[src/rtl/svm_ddag_pkg.sv]
// Shared types and helpers for the DDAG SVM sequencer.
// State enum, pair arithmetic, width helpers, coefficient generator.
package svm_ddag_pkg;

  typedef enum logic [1:0] {
    IDLE,
    EVAL,
    DONE
  } state_e;

  function automatic int n_pairs(int n);
    return n * (n - 1) / 2;
  endfunction

  // Row of pair (i,j), i<j: rows for lower class i are
  // listed with j descending from n-1.
  function automatic int pair_index(int i, int j, int n);
    int s;
    s = 0;
    for (int k = 0; k < i; k++) s += n - 1 - k;
    return s + (n - 1 - j);
  endfunction

  // Never returns 0 so a single-pair build keeps a 1-bit index.
  function automatic int clog2_min1(int v);
    return (v <= 2) ? 1 : $clog2(v);
  endfunction

  function automatic int cls_w(int n);
    return clog2_min1(n);
  endfunction

  function automatic int idx_w(int n);
    return clog2_min1(n_pairs(n));
  endfunction

  // Generated coefficient pattern; f = N_FEATURES selects the bias.
  function automatic logic [31:0] coeff_hash(int idx, int f);
    logic [31:0] x;
    x = 32'(idx) * 32'd40503 + 32'(f) * 32'd977 + 32'd12345;
    return x ^ (x >> 7);
  endfunction

endpackage

[src/rtl/svm_ddag_sequencer_if.sv]
// Control/data bundle between the DDAG sequencer and its user.
// master: drives start/abort/svm_*; slave: drives pair, coeffs, result.
interface svm_ddag_sequencer_if #(
  parameter int N_CLASSES  = 10,
  parameter int N_FEATURES = 16,
  parameter int WEIGHT_W   = 8,
  parameter int BIAS_W     = 16
);
  import svm_ddag_pkg::*;

  localparam int CLS_W = cls_w(N_CLASSES);
  localparam int IDX_W = idx_w(N_CLASSES);

  logic                           start;
  logic                           abort;
  logic                           svm_ready;
  logic                           svm_class;
  logic                           busy;
  logic [IDX_W-1:0]               pair_idx;
  logic [CLS_W-1:0]               pair_lo;
  logic [CLS_W-1:0]               pair_hi;
  logic [WEIGHT_W*N_FEATURES-1:0] weight;
  logic [BIAS_W-1:0]              bias;
  logic                           ready;
  logic [CLS_W-1:0]               winner;

  modport master (
    output start, abort, svm_ready, svm_class,
    input  busy, pair_idx, pair_lo, pair_hi,
    input  weight, bias, ready, winner
  );

  modport slave (
    input  start, abort, svm_ready, svm_class,
    output busy, pair_idx, pair_lo, pair_hi,
    output weight, bias, ready, winner
  );

endinterface

[src/rtl/svm_coeff_rom.sv]
// Coefficient ROM: pair row -> packed signed weights and bias.
// idx_i: row; weight_o: N_FEATURES x WEIGHT_W; bias_o: BIAS_W.
module svm_coeff_rom
  import svm_ddag_pkg::*;
#(
  parameter int N_PAIRS    = 45,
  parameter int N_FEATURES = 16,
  parameter int WEIGHT_W   = 8,
  parameter int BIAS_W     = 16
) (
  input  logic [clog2_min1(N_PAIRS)-1:0]  idx_i,
  output logic [WEIGHT_W*N_FEATURES-1:0] weight_o,
  output logic [BIAS_W-1:0]              bias_o
);

  // Rows past the table read as zero.
  always_comb begin
    weight_o = '0;
    bias_o   = '0;
    if (int'(idx_i) < N_PAIRS) begin
      for (int f = 0; f < N_FEATURES; f++) begin
        weight_o[f*WEIGHT_W +: WEIGHT_W] =
          WEIGHT_W'(coeff_hash(int'(idx_i), f));
      end
      bias_o = BIAS_W'(coeff_hash(int'(idx_i), N_FEATURES));
    end
  end

endmodule

[src/rtl/svm_ddag_sequencer.sv]
// N-class one-vs-one DDAG walker for a shared sequential SVM MAC.
// clk/rst: clock, sync active-high reset; bus: slave side of the bundle.
module svm_ddag_sequencer
  import svm_ddag_pkg::*;
#(
  parameter int N_CLASSES  = 10,
  parameter int N_FEATURES = 16,
  parameter int WEIGHT_W   = 8,
  parameter int BIAS_W     = 16
) (
  input logic                 clk,
  input logic                 rst,
  svm_ddag_sequencer_if.slave bus
);

  localparam int CLS_W   = cls_w(N_CLASSES);
  localparam int IDX_W   = idx_w(N_CLASSES);
  localparam int N_PAIRS = n_pairs(N_CLASSES);

  localparam logic [CLS_W-1:0] HI0    = CLS_W'(N_CLASSES - 1);
  localparam logic [IDX_W-1:0] STRIDE = IDX_W'(N_CLASSES - 1);

  if (N_CLASSES < 2) begin : g_bad_n
    $error("svm_ddag_sequencer: N_CLASSES must be >= 2");
  end

  state_e           state_q, state_d;
  logic [CLS_W-1:0] lo_q, lo_d;
  logic [CLS_W-1:0] hi_q, hi_d;
  logic [IDX_W-1:0] idx_q, idx_d;
  logic [CLS_W-1:0] win_q, win_d;
  logic             last;

  logic [WEIGHT_W*N_FEATURES-1:0] rom_weight;
  logic [BIAS_W-1:0]              rom_bias;

  assign last = (hi_q - lo_q) == CLS_W'(1);

  always_ff @(posedge clk) begin
    if (rst) begin
      state_q <= IDLE;
      lo_q    <= '0;
      hi_q    <= HI0;
      idx_q   <= '0;
      win_q   <= '0;
    end else begin
      state_q <= state_d;
      lo_q    <= lo_d;
      hi_q    <= hi_d;
      idx_q   <= idx_d;
      win_q   <= win_d;
    end
  end

  // Counters return to pair 0 whenever EVAL is left, so
  // IDLE/DONE present row 0 and the index never overruns.
  always_comb begin
    state_d = state_q;
    lo_d    = lo_q;
    hi_d    = hi_q;
    idx_d   = idx_q;
    win_d   = win_q;
    unique case (state_q)
      IDLE: begin
        if (bus.start) state_d = EVAL;
      end
      EVAL: begin
        if (bus.abort) begin
          state_d = IDLE;
          lo_d    = '0;
          hi_d    = HI0;
          idx_d   = '0;
        end else if (bus.svm_ready) begin
          if (last) begin
            state_d = DONE;
            win_d   = bus.svm_class ? hi_q : lo_q;
            lo_d    = '0;
            hi_d    = HI0;
            idx_d   = '0;
          end else if (bus.svm_class) begin
            // Skip the rest of lo's rows: N-1-lo of them.
            lo_d  = lo_q + 1'b1;
            idx_d = idx_q + STRIDE - IDX_W'(lo_q);
          end else begin
            hi_d  = hi_q - 1'b1;
            idx_d = idx_q + 1'b1;
          end
        end
      end
      DONE: begin
        state_d = IDLE;
      end
      default: begin
        state_d = IDLE;
      end
    endcase
  end

  svm_coeff_rom #(
    .N_PAIRS   (N_PAIRS),
    .N_FEATURES(N_FEATURES),
    .WEIGHT_W  (WEIGHT_W),
    .BIAS_W    (BIAS_W)
  ) u_rom (
    .idx_i   (idx_q),
    .weight_o(rom_weight),
    .bias_o  (rom_bias)
  );

  assign bus.busy     = (state_q == EVAL);
  assign bus.ready    = (state_q == DONE);
  assign bus.pair_idx = idx_q;
  assign bus.pair_lo  = lo_q;
  assign bus.pair_hi  = hi_q;
  assign bus.winner   = win_q;
  assign bus.weight   = rom_weight;
  assign bus.bias     = rom_bias;

  a_pair_idx : assert property (@(posedge clk) disable iff (rst)
    (state_q == EVAL) |-> (lo_q < hi_q &&
      int'(idx_q) == pair_index(int'(lo_q), int'(hi_q), N_CLASSES)));

endmodule

[src/flat_wrapper.sv]
// flat-port wrapper written by rule: the top's interface ports become plain ports
module svm_ddag_sequencer_flat import svm_ddag_pkg::*;
#(
  parameter int N_CLASSES  = 10,
  parameter int N_FEATURES = 16,
  parameter int WEIGHT_W   = 8,
  parameter int BIAS_W     = 16
)
  (clk, rst, bus_start, bus_abort, bus_svm_ready, bus_svm_class, bus_busy, bus_pair_idx, bus_pair_lo, bus_pair_hi, bus_weight, bus_bias, bus_ready, bus_winner);
  svm_ddag_sequencer_if #(.N_CLASSES(N_CLASSES), .N_FEATURES(N_FEATURES), .WEIGHT_W(WEIGHT_W), .BIAS_W(BIAS_W)) bus_i ();
  input logic clk;
  input logic rst;
  input wire logic [$bits(bus_i.start)-1:0] bus_start;
  input wire logic [$bits(bus_i.abort)-1:0] bus_abort;
  input wire logic [$bits(bus_i.svm_ready)-1:0] bus_svm_ready;
  input wire logic [$bits(bus_i.svm_class)-1:0] bus_svm_class;
  output wire logic [$bits(bus_i.busy)-1:0] bus_busy;
  output wire logic [$bits(bus_i.pair_idx)-1:0] bus_pair_idx;
  output wire logic [$bits(bus_i.pair_lo)-1:0] bus_pair_lo;
  output wire logic [$bits(bus_i.pair_hi)-1:0] bus_pair_hi;
  output wire logic [$bits(bus_i.weight)-1:0] bus_weight;
  output wire logic [$bits(bus_i.bias)-1:0] bus_bias;
  output wire logic [$bits(bus_i.ready)-1:0] bus_ready;
  output wire logic [$bits(bus_i.winner)-1:0] bus_winner;
  assign bus_i.start = bus_start;
  assign bus_i.abort = bus_abort;
  assign bus_i.svm_ready = bus_svm_ready;
  assign bus_i.svm_class = bus_svm_class;
  assign bus_busy = bus_i.busy;
  assign bus_pair_idx = bus_i.pair_idx;
  assign bus_pair_lo = bus_i.pair_lo;
  assign bus_pair_hi = bus_i.pair_hi;
  assign bus_weight = bus_i.weight;
  assign bus_bias = bus_i.bias;
  assign bus_ready = bus_i.ready;
  assign bus_winner = bus_i.winner;
  svm_ddag_sequencer #(.N_CLASSES(N_CLASSES), .N_FEATURES(N_FEATURES), .WEIGHT_W(WEIGHT_W), .BIAS_W(BIAS_W)) u_core (.clk(clk), .rst(rst), .bus(bus_i));
endmodule
[config.mk]
export PLATFORM = ihp-sg13g2
export DESIGN_NAME = svm_ddag_sequencer_flat
export DESIGN_NICKNAME = d
export VERILOG_FILES = /design/src/rtl/svm_ddag_pkg.sv /design/src/rtl/svm_ddag_sequencer_if.sv /design/src/rtl/svm_coeff_rom.sv /design/src/rtl/svm_ddag_sequencer.sv /design/src/flat_wrapper.sv
export SDC_FILE = /design/constraint.sdc
export NUM_CORES = 1
export LEC_CHECK = 0
export ABC_AREA = 1
export CAP_MARGIN = 30
export CORE_MARGIN = 17
export CORE_UTILIZATION = 30
export CTS_CLUSTER_SIZE = 6
export DETAILED_ROUTE_END_ITERATION = 8
export DONT_BUFFER_PORTS = 1
export GPL_ROUTABILITY_DRIVEN = 0
export PLACE_DENSITY_LB_ADDON = 0.2
export SLEW_MARGIN = 15
export SYNTH_ARGS = -nofsm -noshare
export SYNTH_HDL_FRONTEND = slang
export SYNTH_SLANG_ARGS = --single-unit
[constraint.sdc]
create_clock -name clk -period 3 [get_ports clk]
set_clock_uncertainty 0.15 [all_clocks]
set_input_delay 0 -clock clk [delete_from_list [all_inputs] [get_ports clk]]
set_output_delay 0 -clock clk [all_outputs]
set_load 0.05 [all_outputs]
==> Word level (Yosys, flattened, before mapping) <==
Index checks and enable logic that the tools add are counted.
{ "totals": {"regBits": 20, "in_bits": 6} }
{ "op_classes": {"order_cmp": 1, "muxes": 20, "n_reduce_logical": 8, "eq_ne": 7, "n_bitwise": 18, "addsub": 39, "n_mul": 1} }
{ "op_table": {"columns": ["op", "count"], "rows": [
  ["adder 15 x 14 -> 15 bit (second input constant)", 23],
  ["2-to-1 mux 128 bit", 1],
  ["bitwise XOR 8 bit", 16],
  ["adder 15 x 13 -> 15 bit (second input constant)", 4],
  ["2-to-1 mux 4 bit", 9],
  ["adder 15 x 12 -> 15 bit (second input constant)", 2],
  ["2-to-1 mux 6 bit", 4],
  ["adder 22 x 14 -> 23 bit (second input constant)", 1],
  ["adder 23 x 14 -> 23 bit (second input constant)", 1],
  ["multiplier 6 x 16 -> 22 bit (second input constant)", 1],
  ["2-to-1 mux 16 bit", 1],
  ["bitwise XOR 16 bit", 1],
  ["adder 15 x 10 -> 15 bit (second input constant)", 1],
  ["adder 15 x 11 -> 15 bit (second input constant)", 1],
  ["AND reduction 3 bit", 3],
  ["2-to-1 mux 2 bit", 4],
  ["adder 6 x 1 -> 6 bit (second input constant)", 1],
  ["adder 6 x 4 -> 6 bit (second input constant)", 1],
  ["less-than comparator 6 bit (second input constant)", 1],
  ["inequality test 3 x 2 -> 1 bit (second input constant)", 2],
  ["subtractor 6 x 4 -> 6 bit", 1],
  ["adder 4 x 1 -> 4 bit (second input constant)", 1],
  ["equality test 4 x 1 -> 1 bit (second input constant)", 1],
  ["one-hot mux 2 bit (2 select lines)", 1],
  ["other kinds (12)", 12]
]} }

==> Depth between registers and ports, before layout <==
Gate-level depths: netlist of run 1.
{ "depth": {"ltp_word": 6, "mapped_depth": 27, "depth_no_buf": 25} }

==> By module <==
A second synthesis of run 1 with hierarchy kept.
{ "hier_totals": {"hier_cells": 1339, "hier_area_um2": 12653.4} }
{ "by_module_without_submodules": {"columns": ["module", "seq_area_each_um2", "cells_each", "instances", "area_each_um2"], "rows": [
  ["svm_coeff_rom", 0.0, 1134, 1, 10053.5],
  ["svm_ddag_sequencer", 979.8, 205, 1, 2600.0]
]} }

==> Worst setup path before layout of run 1 <==
OpenSTA, ideal clock, no wires.
{ "synth_timing": {"path_kind": "flip-flop to output port", "startpoint": "register u_core.idx_q[1], in the netlist u_core.bus.pair_idx[1]", "endpoint": "output bus_weight[110]", "setup_slack_ps": 199, "stages_incl_launch_ff": 19, "required_time_ps": 2850, "path_buffers": 1, "arrival_time_ps": 2651, "path_cell_list": "dfrbpq_1 > buf_8 > xnor2_1 > nand2_2 > nand2_2 > xnor2_1 > xnor2_1 > nand2_1 > nand2_2 > nor2_2 > nand2_1 > nand2_1 > xnor2_1 > inv_4 > nor2_2 > nand2_1 > o21ai_1 > a21oi_1 > nor3_1"} }
{ "synth_via": {"elab_chain_len": 5, "word_cells_on_any_way": 6, "classes_between": "add/sub (2); mul (1); order compare (1); mux (1); bitwise (1)"} }
{ "synth_lines": {"columns": ["element", "line_no", "text"], "rows": [
  ["from (decl)", "svm_ddag_sequencer.sv:30", "logic [IDX_W-1:0] idx_q, idx_d;"],
  ["from (signal assigned)", "svm_ddag_sequencer.sv:50", "idx_q <= idx_d;"],
  ["multiplier 6 x 16 -> 22 bit", "svm_ddag_pkg.sv:40", "x = 32'(idx) * 32'd40503 + 32'(f) * 32'd977 + 32'd12345;"],
  ["adder 15 x 14 -> 15 bit (2 in series)", "svm_ddag_pkg.sv:40", null],
  ["bitwise XOR 8 bit", "svm_ddag_pkg.sv:41", "return x ^ (x >> 7);"],
  ["2-to-1 mux 128 bit *", "svm_coeff_rom.sv:20", "if (int'(idx_i) < N_PAIRS) begin"],
  ["to (decl)", "flat_wrapper.sv:21", "output wire logic [$bits(bus_i.weight)-1:0] bus_weight;"]
]} }
Every way passes the cells marked *; elsewhere a longest branch is shown, timed or not.

==> Worst setup path after layout of run 1 <==
{ "layout_timing": {"startpoint": "register u_core.idx_q[2], in the netlist u_core.bus.pair_idx[2]", "endpoint": "output bus_weight[119]"} }
Same word-level chain as after synthesis.

==> metrics.txt, run 1 <==
max-cap violations 0; maximum clock insertion buffer count 2; kind of start point of the critical path flip-flop; antenna violations before repair 0; highest clock rate 0.346 GHz; count of cells along the worst register-to-register path 16; number of warnings issued by yosys 1; Setup crit start u_core.bus.pair_idx[2]$_SDFFE_PP0P_; I/O pins 170; post-layout minimum cycle time 2.89 ns; Cell Chain, Critical Path xor2_1 -> buf_1 -> buf_1 -> xnor2_1 -> nand2_1 -> nand3_1 -> nand2_1 -> xor2_1 -> buf_1 -> xnor2_1 -> buf_2 -> inv_2 -> buf_1 -> xnor2_1 -> xor2_1 -> a21oi_1 -> nor3_1 -> buf_4; worst-skew pair later-pin latency 0.14 ns; average routed wire per standard cell 28.3 um; number of logic stages on the critical path including buffering 18; Area Overhead vs Synth 36.0%; final hold viol count 0; final HPWL from detailed placement 38900 um; max-slew violation total from the final report 0; Port Buf Inserts 0; number of vias after detailed routing 9735; Req. time, crit path 2.85 ns; unrepaired setup endpoints after global routing true; largest net degree at the start of global routing 16; Cell variety after synth 35; CTS H-Tree Depth 2; initial standard-cell utilization of the core 30.6%; clock-pin slew reported for the worst setup and hold paths after clock tree synthesis 0.03 ns; worst vdd ir 16.0 mV; reg-to-reg slack, setup 0.78 ns; biggest area contributors in the synthesized netlist nand2_1 14%, xnor2_1 11%, a21oi_1 11%; endpoint kind of the worst setup timing path primary output; crit path DAT 2.74 ns; worst slew margin relative to its limit 81.2%; wire length on Metal3 19900 um; CTS Buf Count 5; path category of the worst min-delay check input port to flip-flop; GRT Util Overall 9.99%; share of post-route cells with drive strength above 1 21.1%; Setup crit end bus_weight[119]; Pwr Total 8.03 mW; via count of the first global-routing pass 9027; ANT cells 0; final count of negative-setup-slack endpoints 0; die extent in y 238 um; wire length on Metal2 20900 um; first-pass GRT wire length 65100 um; number of buffer and inverter instances along the worst setup path 7; Final Net Count 1604; sum of negative setup slack 0 ns; DIE AREA 56600 um2; Filler Cells Inserted 2759; most used cells in the layout excluding fill and tap cells 229 x nand2_1, 150 x nor2_1, 139 x buf_1; number of synthesized register bits 20; most common cell after layout, fill and taps aside nand2_1; number of sinks handled by clock tree synthesis 20; Top cell by count, worst path buf_1; leakage component of the power 1590 nW; horizontal die dimension 238 um; dominant cell type by area after synthesis nand2_1; kind of cell adding the most delay to the critical path XOR/XNOR gates; post-synthesis instance area 12500 um2; result of the run completed; path type of the worst setup path flip-flop to primary output; startpoint of the lowest-slack register-to-register path u_core.bus.pair_lo[1]$_SDFFE_PP0P_; post-route fraction of the period consumed by the critical path 96.5%; share of synthesized area occupied by flip-flops and latches 7.85%; routed wire length 45200 um; number of nets with antenna violations after routing 0; Detailed Route Iter0 Violations 702; core outline area 40800 um2; count of mapped cells out of synthesis 1310; Post-Route Hold Slack 0.0695 ns; pwr/cell area 473 nW/um2; standard-cell rows 53; endpoint of the worst-slack reg-to-reg timing path u_core.bus.pair_hi[3]$_SDFFE_PP1P_; sequential standard cell area 991 um2; CTS root buf buf_8; mean instance size in the synthesized netlist 9.53 um2; total congestion overflow after global routing 0; DRC violations left 0; area fraction of the dominant cell type after synthesis 13.8%; largest fanout of any net on the critical path 7; clock tree from TritonCTS done; worst-path cell with the longest stage delay xnor2_1; inserted tap cell count 0; first-pass iteration count of the detailed router 4; area used by multi-input combinational logic 10200 um2; pins over their fanout limit 0; delay of the slowest critical-path stage 0.24 ns; worst slew pin tran 0.472 ns; DR WL Metal4 4300 um; via-per-instance ratio 6.10
## flip-flops by register name, summed over array words and instances, names as in the netlist
name / cells
u_core.bus.winner: 4
u_core.bus.pair_hi: 4
u_core.state_q: 2
u_core.bus.pair_lo: 4
u_core.bus.pair_idx: 6
## synthesized netlist by cell type
library cell	instances
inv_1	134
a221oi_1	2
a22oi_1	8
buf_1	31
and2_1	5
dfrbpq_1	20
or2_1	5
nand4_1	3
and3_1	18
nor3_1	58
nand2_2	35
nand3b_1	2
nand2_1	238
nor2b_2	2
buf_4	8
tiehi	1
nor2_1	168
nor2_2	25
nor4_1	4
o21ai_1	113
mux2_1	1
a21o_1	3
xnor2_1	98
nand2b_1	20
xor2_1	16
nand2b_2	2
buf_8	9
inv_4	4
buf_2	13
nor3_2	3
nor2b_1	29
nand3_1	61
a21oi_2	4
a21oi_1	153
inv_2	14
## cells by family (layout without fill, tap and decap cells)
family / count (synthesis) / count (layout) / synth area share (%)
and+or+nand+nor: 678 / 678 / 45.3
AOI/OAI and AO/OA: 283 / 283 / 21.0
buffers and inverters: 213 / 480 / 12.4
xor gates and xnor gates: 114 / 114 / 13.3
DFF: 20 / 20 / 7.85
other: 1 / 20 / 0.0582
muxes: 1 / 1 / 0.145
## how the worst min path moves through the flow
stage	startpoint	end	slack, ns	cells past startpoint
3_3_place_gp	rst	u_core.state_q[0]$_SDFFE_PP0P_	-0.08	1
2_1_floorplan	bus_start	u_core.state_q[0]$_SDFFE_PP0P_	-0.03	2
3_5_place_dp	rst	u_core.state_q[0]$_SDFFE_PP0P_	-0.09	1
4_1_cts	bus_abort	u_core.bus.pair_lo[2]$_SDFFE_PP0P_	0.05	4
5_1_grt	bus_abort	u_core.bus.pair_lo[2]$_SDFFE_PP0P_	0.09	4
6_report	bus_abort	u_core.bus.pair_lo[2]$_SDFFE_PP0P_	0.07	4
## per-stage QoR
step / std cells / worst slack [ns] / area (um2) / util, %
2_1_floorplan: 1329 / 0.199 / 12600 / -
3_3_place_gp: 1518 / -0.0677 / 15800 / 38.8
3_5_place_dp: 1518 / -0.0660 / 15800 / 38.8
4_1_cts: 1550 / 0.00156 / 16200 / 39.8
5_1_grt: 1596 / -0.0475 / 17000 / 41.6
6_report: 1596 / 0.106 / 17000 / 41.6
## layer usage
metal | vias to the layer above | GRT usage, % | share of wire [%]
Metal1 | 4772 | - | -
Metal2 | 4470 | 23.9 | 46
Metal3 | 483 | 16.0 | 44
Metal4 | 10 | 1.04 | 9.5
Metal5 | - | 0.0362 | 0.16
## power breakdown
group | switching [mW] | internal [mW] | total (mW)
clock network | 0.0707 | 0.123 | 0.195
registers | 0.0124 | 0.370 | 0.382
logic | 4.47 | 2.98 | 7.45
total | 4.55 | 3.47 | 8.03
## final cells by class
type | instances | share of cell area [%]
clock buffer | 5 | 0.695
inverter | 152 | 5.20
multi-input combinational | 1076 | 60.1
sequential | 20 | 5.84
tie | 20 | 0.855
timing repair buffer | 323 | 27.3
## worst min-delay path: cells and delay by family
| kind | cells | cell delay, ns |
|---|---|---|
| AND/OR/NAND/NOR | 3 | 0.24 |
| AO/OA/AOI/OAI | 1 | 0.08 |
## timing repair
| item | CTS | global route |
|---|---|---|
| resized for setup | 10 | 81 |
| endpoints found under the setup margin | 82 | 127 |
| setup buffers | 21 | 44 |
| pin swaps | 13 | 26 |
| hold endpoints to repair | 17 | 0 |
| hold buffers | 6 | 0 |
Power figures use the tool's default switching activity.
==> run 2: changes to the inputs <==
==> constraint.sdc (replaced) <==
create_clock -name clk -period 3.8 [get_ports clk]
set_clock_uncertainty 0.15 [all_clocks]
set_input_delay 0.95 -clock clk [delete_from_list [all_inputs] [get_ports clk]]
set_output_delay 0.95 -clock clk [all_outputs]
set_load 0.05 [all_outputs]
==> run 2 against run 1 <==
Effect of this change:
- first-iteration DRC count increased by 8.0%
- flip-flop and latch count unchanged
- final cell count increased by 5.0%
- via count increased by 4.1%
- setup slack got worse by 0.046 ns
- sequential share of layout area decreased by 0.33 points
- routed wire length increased by 3.1%
- sequential power decreased by 21%
- utilization increased by 2.5 points
- register-to-register slack improved by 0.91 ns
- critical path depth increased by 5
- design area increased by 6.1%
- critical path type unchanged
==> metrics.txt, run 2 (same netlist as run 1, synthesis figures left out) <==
result of the run completed; max FFs per register 6 (unchanged); layer with the highest usage after global routing Metal2; via-per-instance ratio 6.04 (-0.91%); via count of the first global-routing pass 9220 (+2.1%); Detailed Route Iter0 Violations 758 (+8.0%); startpoint of the lowest-slack register-to-register path u_core.bus.pair_lo[1]$_SDFFE_PP0P_; clock-pin slew reported for the worst setup and hold paths after clock tree synthesis 0.03 ns (about the same); path type of the worst setup path flip-flop to primary output; post-placement cell area 16100 um2 (+1.9%); I/O pins 170 (unchanged); Final Net Count 1684 (+5.0%); Area Overhead vs Synth 44.3%; CTS root buf buf_8; delay of the slowest critical-path stage 0.26 ns (+0.02 ns); first-pass iteration count of the detailed router 5 (+1); GRT Util Overall 10.2% (+0.24 points); Metal3 Usage GRT 16.2% (+0.20 points); Filler Cells Inserted 2741 (-0.65%); maximum clock insertion buffer count 2 (unchanged); max-slew violation total from the final report 0 (unchanged); post-layout minimum cycle time 3.74 ns; endpoint of the worst-slack reg-to-reg timing path u_core.bus.pair_hi[3]$_SDFFE_PP1P_; number of logic stages on the critical path including buffering 23 (+5); core outline area 40800 um2 (unchanged); Cell Chain, Critical Path buf_8 -> nand2_1 -> nand3_1 -> nand3_1 -> buf_2 -> nand2_2 -> nand2b_1 -> nand2_2 -> nand2_2 -> nand2_2 -> xor2_1 -> buf_2 -> nand2_2 -> nand2_2 -> xnor2_1 -> buf_1 -> buf_1 -> nand2_2 -> o21ai_1 -> o21ai_1 -> o21ai_1 -> a21oi_1 -> buf_8; path category of the worst min-delay check flip-flop to flip-flop; reg-to-reg slack, setup 1.69 ns (+0.91 ns); number of nets with antenna violations after routing 0 (unchanged); kind of start point of the critical path flip-flop; Metal4 track demand over resource in global routing 0.729% (-0.31 points); average routed wire per standard cell 27.8 um (-1.8%); Setup crit end bus_weight[82]; CTS H-Tree Depth 2 (unchanged); Pwr Total 6.55 mW (-18%); most used cells in the layout excluding fill and tap cells 198 x nand2_1, 192 x buf_1, 135 x nor2_1; worst slew margin relative to its limit 79.4% (-1.8 points); Port Buf Inserts 0 (unchanged); final hold viol count 0 (unchanged); worst-path cell with the longest stage delay dfrbpq_2; largest fanout of any net on the critical path 8 (+1); leakage component of the power 1530 nW (-3.6%); sequential standard cell area 991 um2 (unchanged); horizontal die dimension 238 um (unchanged); routed wire length 46500 um (+3.1%); crit path DAT 2.64 ns (-0.10 ns); number of buffer and inverter instances along the worst setup path 6 (-1); highest clock rate 0.267 GHz; standard-cell rows 53 (unchanged); max-cap violations 0 (unchanged); worst vdd ir 19.4 mV (+21%); die extent in y 238 um (unchanged); post-route fraction of the period consumed by the critical path 98.4%; CTS Buf Count 5 (unchanged); endpoint kind of the worst setup timing path primary output; unrepaired setup endpoints after global routing true; DIE AREA 56600 um2 (unchanged); inserted tap cell count 0 (unchanged); pins over their fanout limit 0 (unchanged); largest net degree at the start of global routing 16 (unchanged); final HPWL from detailed placement 39700 um (+2.1%); DRC violations left 0 (unchanged); final count of negative-setup-slack endpoints 0 (unchanged); number of sinks handled by clock tree synthesis 20 (unchanged); pwr/cell area 364 nW/um2 (-23%); Top cell by count, worst path nand2_2; Metal2 global-route usage 25.1% (+1.2 points); area used by multi-input combinational logic 10400 um2 (+2.2%); post-route cell area 18000 um2 (+6.1%); antenna violations before repair 0 (unchanged); number of vias after detailed routing 10100 (+4.1%); worst slew pin tran 0.517 ns (+0.0457 ns); total congestion overflow after global routing 0 (unchanged); worst-skew pair later-pin latency 0.14 ns (about the same); Req. time, crit path 2.70 ns (-0.15 ns); clock tree from TritonCTS done; Setup crit start u_core.bus.pair_idx[4]$_SDFFE_PP0P_; initial standard-cell utilization of the core 30.6% (unchanged); most common cell after layout, fill and taps aside nand2_1; count of cells along the worst register-to-register path 16 (unchanged); first-pass GRT wire length 66800 um (+2.6%); share of post-route cells with drive strength above 1 25.7% (+4.5 points); kind of cell adding the most delay to the critical path simple AND/OR/NAND/NOR gates; ANT cells 0 (unchanged)
-- run 2: worst register-to-register path, delay by kind of cell (launching register included) --
kind                      cells  stage delay [ns]
xor gates and xnor gates      1             0.11
and+or+nand+nor              10             1.02
buffers and inverters         3             0.21
AOI/OAI and AO/OA             2             0.11
DFF                           1             0.39
-- run 2: stage by stage --
step	setup slack, ns	TNS [ns]	hold WS, ns	utilization (%)	cells
floorplan	0.0491	0	0.197	-	1329
global placement	-0.117	-1.11	0.216	39.5	1554
detailed placement	-0.104	-1.16	0.218	39.5	1554
CTS	-0.0282	-0.0322	0.226	40.8	1592
global route	-0.128	-5.41	0.257	44.2	1676
finish	0.0599	0	0.227	44.2	1676
-- run 2: worst min-delay path by stage --
stage | startpoint | to | slack (ns) | depth (start not counted)
2_1_floorplan | u_core.state_q[0]$_SDFFE_PP0P_ | u_core.state_q[0]$_SDFFE_PP0P_ | 0.20 | 3
3_3_place_gp | u_core.state_q[1]$_SDFFE_PP0P_ | u_core.state_q[0]$_SDFFE_PP0P_ | 0.22 | 3
3_5_place_dp | u_core.state_q[1]$_SDFFE_PP0P_ | u_core.state_q[1]$_SDFFE_PP0P_ | 0.22 | 3
4_1_cts | u_core.state_q[1]$_SDFFE_PP0P_ | u_core.state_q[1]$_SDFFE_PP0P_ | 0.23 | 3
5_1_grt | u_core.state_q[1]$_SDFFE_PP0P_ | u_core.state_q[0]$_SDFFE_PP0P_ | 0.26 | 3
6_report | u_core.state_q[0]$_SDFFE_PP0P_ | u_core.state_q[0]$_SDFFE_PP0P_ | 0.23 | 3
-- run 2: layer usage --
layer / up-vias / routed length [um]
Metal3: 525 / 20200
Metal2: 4646 / 21700
Metal1: 4950 / -
Metal4: 9 / 4620
Metal5: - / 77
-- run 2: timing repair --
item	CTS	global route
hold endpoints to repair	0	0
setup endpoints to repair	104	137
pin swaps	16	68
hold buffers	0	0
setup buffers	33	84
resized for setup	30	162
-- run 2: layout make-up --
type,instances,area share (%)
flip-flops and latches,20,5.50
repair buffers,403,30.1
inverters,152,5.00
multi-input cells,1076,57.9
clock buffers,5,0.655
tie cells,20,0.806
-- run 2: power by group --
group	total [mW]	internal, mW	switching, mW
logic	6.10	2.49	3.60
registers	0.300	0.292	0.00831
clock network	0.156	0.0969	0.0577
total	6.55	2.88	3.67
==> run 3: changes to the inputs <==
ABC_AREA = 0   (was 1)
CORE_ASPECT_RATIO = 0.6   (was default)
==> run 3 against run 2 <==
Effect of this change:
- hold slack worse by 0.057 ns
- flip-flop and latch count stayed put
- critical path depth is 14 lower
- largest cell class unchanged
- largest power group unchanged
==> metrics.txt, run 3 <==
result of the run completed; post-placement cell area 20900 um2 (+30%); clock-pin slew reported for the worst setup and hold paths after clock tree synthesis 0.02 ns (about the same); Req. time, crit path 2.70 ns (about the same); via-per-instance ratio 8.35 (+38%); top flip-flop cell by instance count after synthesis dfrbpq_1; area fraction of the dominant cell type after synthesis 19.1% (+5.3 points); most common library cells after synthesis 393 x o21ai_1, 256 x nand2_1, 250 x a21oi_1; worst slew margin relative to its limit 65.5% (-14 points); reg-to-reg slack, setup 1.46 ns (-0.23 ns); combinational group share of total power 64.7% (-28 points); inserted tap cell count 0 (unchanged); DIE AREA 80800 um2 (+43%); average routed wire per standard cell 47.6 um (+71%); largest net degree at the start of global routing 22 (+6); antenna violations before repair 0 (unchanged); clock tree from TritonCTS done; max FFs per register 6 (unchanged); Cell variety after synth 38 (+8.6%); kind of start point of the critical path flip-flop; final hold viol count 0 (unchanged); post-synthesis instance area 18700 um2 (+49%); leakage component of the power 2560 nW (+68%); GRT Util Overall 15.4% (+5.2 points); Final Net Count 2112 (+25%); routed wire length 100000 um (+120%); share of synthesized area occupied by flip-flops and latches 5.25% (-2.6 points); worst vdd ir 1.85 mV (-90%); hold bufs inserted after CTS 0 (unchanged); first-pass iteration count of the detailed router 6 (+1); Area Overhead vs Synth 13.1%; endpoint kind of the worst setup timing path primary output; via count of the first global-routing pass 16400 (+77%); post-route fraction of the period consumed by the critical path 89.6% (-8.9 points); Layout Cells excl Fill 2104 (+26%); number of resized instances in the post-cts repair step 0 (-100%); most used cells in the layout excluding fill and tap cells 393 x o21ai_1, 325 x buf_1, 256 x nand2_1; post-route cell area 21100 um2 (+17%); horizontal die dimension 356 um (+50%); CTS H-Tree Depth 2 (unchanged); most frequently used cell type in the post-synthesis netlist o21ai_1; die extent in y 227 um (-4.5%); number of nets with antenna violations after routing 0 (unchanged); unrepaired setup endpoints after global routing false; Clk pwr share 16.9% (+14 points); worst slew pin tran 0.864 ns (+0.347 ns); # placed instances 2099 (+35%); mean instance size in the synthesized netlist 9.87 um2 (+3.6%); final HPWL from detailed placement 81500 um (+110%); CTS Buf Count 5 (unchanged); crit path DAT 2.30 ns (-0.34 ns); final count of negative-setup-slack endpoints 0 (unchanged); Detailed Route Iter0 Violations 2538 (+230%); number of sinks handled by clock tree synthesis 20 (unchanged); dominant cell type by area after synthesis o21ai_1; initial standard-cell utilization of the core 30.7% (+0.080 points); total congestion overflow after global routing 0 (unchanged); Filler Cells Inserted 4284 (+56%); path type of the worst setup path flip-flop to primary output; share of post-route cells with drive strength above 1 9.22% (-16 points); number of synthesized register bits 20 (unchanged); sum of negative setup slack 0 ns (unchanged); core outline area 60800 um2 (+49%); path category of the worst min-delay check flip-flop to flip-flop; count of mapped cells out of synthesis 1890 (+44%); DRC violations left 0 (unchanged); switching portion of total power 47.6% (-8.4 points); maximum clock insertion buffer count 2 (unchanged); biggest area contributors in the synthesized netlist o21ai_1 19%, a21oi_1 12%, nand2_1 10%; max-cap violations 0 (unchanged); net load switching power 754 uW (-79%); ANT cells 0 (unchanged); pins over their fanout limit 0 (unchanged); number of cells on the worst hold path 2 (-1); post-layout minimum cycle time 3.40 ns (-0.337 ns); Reg power frac 18.4% (+14 points); first-pass GRT wire length 138000 um (+110%); largest fanout of any net on the critical path 8 (unchanged); number of vias after detailed routing 17600 (+73%); I/O pins 170 (unchanged); CTS root buf buf_16; Pwr Total 1.58 mW (-76%); Port Buf Inserts 0 (unchanged); most common cell after layout, fill and taps aside o21ai_1; count of cells along the worst register-to-register path 9 (-7); highest clock rate 0.294 GHz (+9.9%); worst-skew pair later-pin latency 0.13 ns (about the same); max-slew violation total from the final report 0 (unchanged); standard-cell rows 50 (-5.7%); pwr/cell area 75.1 nW/um2 (-79%); number of warnings issued by yosys 1 (unchanged); number of buffers inserted to repair setup after CTS 0 (-100%); Cell Int Power 827 uW (-71%)
-- run 3: per-layer routing --
| metal | track usage, % | part of all wire, % | up-vias | wire, um |
|---|---|---|---|---|
| Metal1 | - | - | 7070 | - |
| Metal3 | 27.2 | 46 | 2093 | 46000 |
| Metal5 | 4.15 | 10 | - | 10000 |
| Metal2 | 28.4 | 31 | 7760 | 31500 |
| Metal4 | 1.65 | 13 | 642 | 12600 |
-- run 3: worst max-delay path, cell delays in order (launching register included) --
cell      delay [ns]
dfrbpq_1        0.24
buf_1           0.23
nor2b_1         0.49
nand2_1         0.45
o21ai_1         0.19
a22oi_1         0.14
o21ai_1         0.14
inv_1           0.07
o21ai_1         0.05
buf_2           0.17
-- run 3: cell type report --
type                    instances  area [um2]  share of cell area [%]
clock buffers                   5         227                    1.08
inverters                      24         145                   0.688
repair buffers                488        5380                    25.5
multi-input cells            1547       14200                    67.4
flip-flops and latches         20         980                    4.65
tie cells                      20         145                   0.688
-- run 3: worst paths after layout --
path	startpoint	endpoint
setup / recovery	u_core.bus.pair_idx[3]$_SDFFE_PP0P_	bus_weight[126]
hold / removal	u_core.state_q[1]$_SDFFE_PP0P_	u_core.state_q[0]$_SDFFE_PP0P_
setup reg to reg	u_core.bus.pair_idx[1]$_SDFFE_PP0P_	u_core.bus.pair_idx[5]$_SDFFE_PP0P_
hold reg to reg	u_core.state_q[1]$_SDFFE_PP0P_	u_core.state_q[0]$_SDFFE_PP0P_
-- run 3: metrics by stage --
stage	setup WS (ns)	utilization, %	hold WS (ns)
after detailed placement	0.691	34.3	0.163
after floorplan	0.886	-	0.154
after CTS	0.530	34.7	0.171
after global routing	0.371	34.7	0.189
after global placement	0.619	34.3	0.159
final	0.397	34.7	0.170
-- run 3: cell families after synthesis --
logic type	Yosys count	synth area share (%)
AND/OR/NAND/NOR	679	29.7
buffers and inverters	322	18.5
multiplexers	1	0.0973
XOR/XNOR	13	1.01
other	1	0.0389
flip-flops	20	5.25
AO/OA/AOI/OAI	854	45.4
-- run 3: power by group through the flow --
| stage | Clock [mW] | Combinational [mW] | Sequential (mW) |
|---|---|---|---|
| 2_1_floorplan | 0 | 0.593 | 0.295 |
| 3_3_place_gp | 0 | 0.996 | 0.293 |
| 3_5_place_dp | 0 | 0.995 | 0.294 |
| 4_1_cts | 0.271 | 0.998 | 0.292 |
| 5_1_grt | 0.280 | 1.06 | 0.292 |
| 6_report | 0.268 | 1.02 | 0.292 |
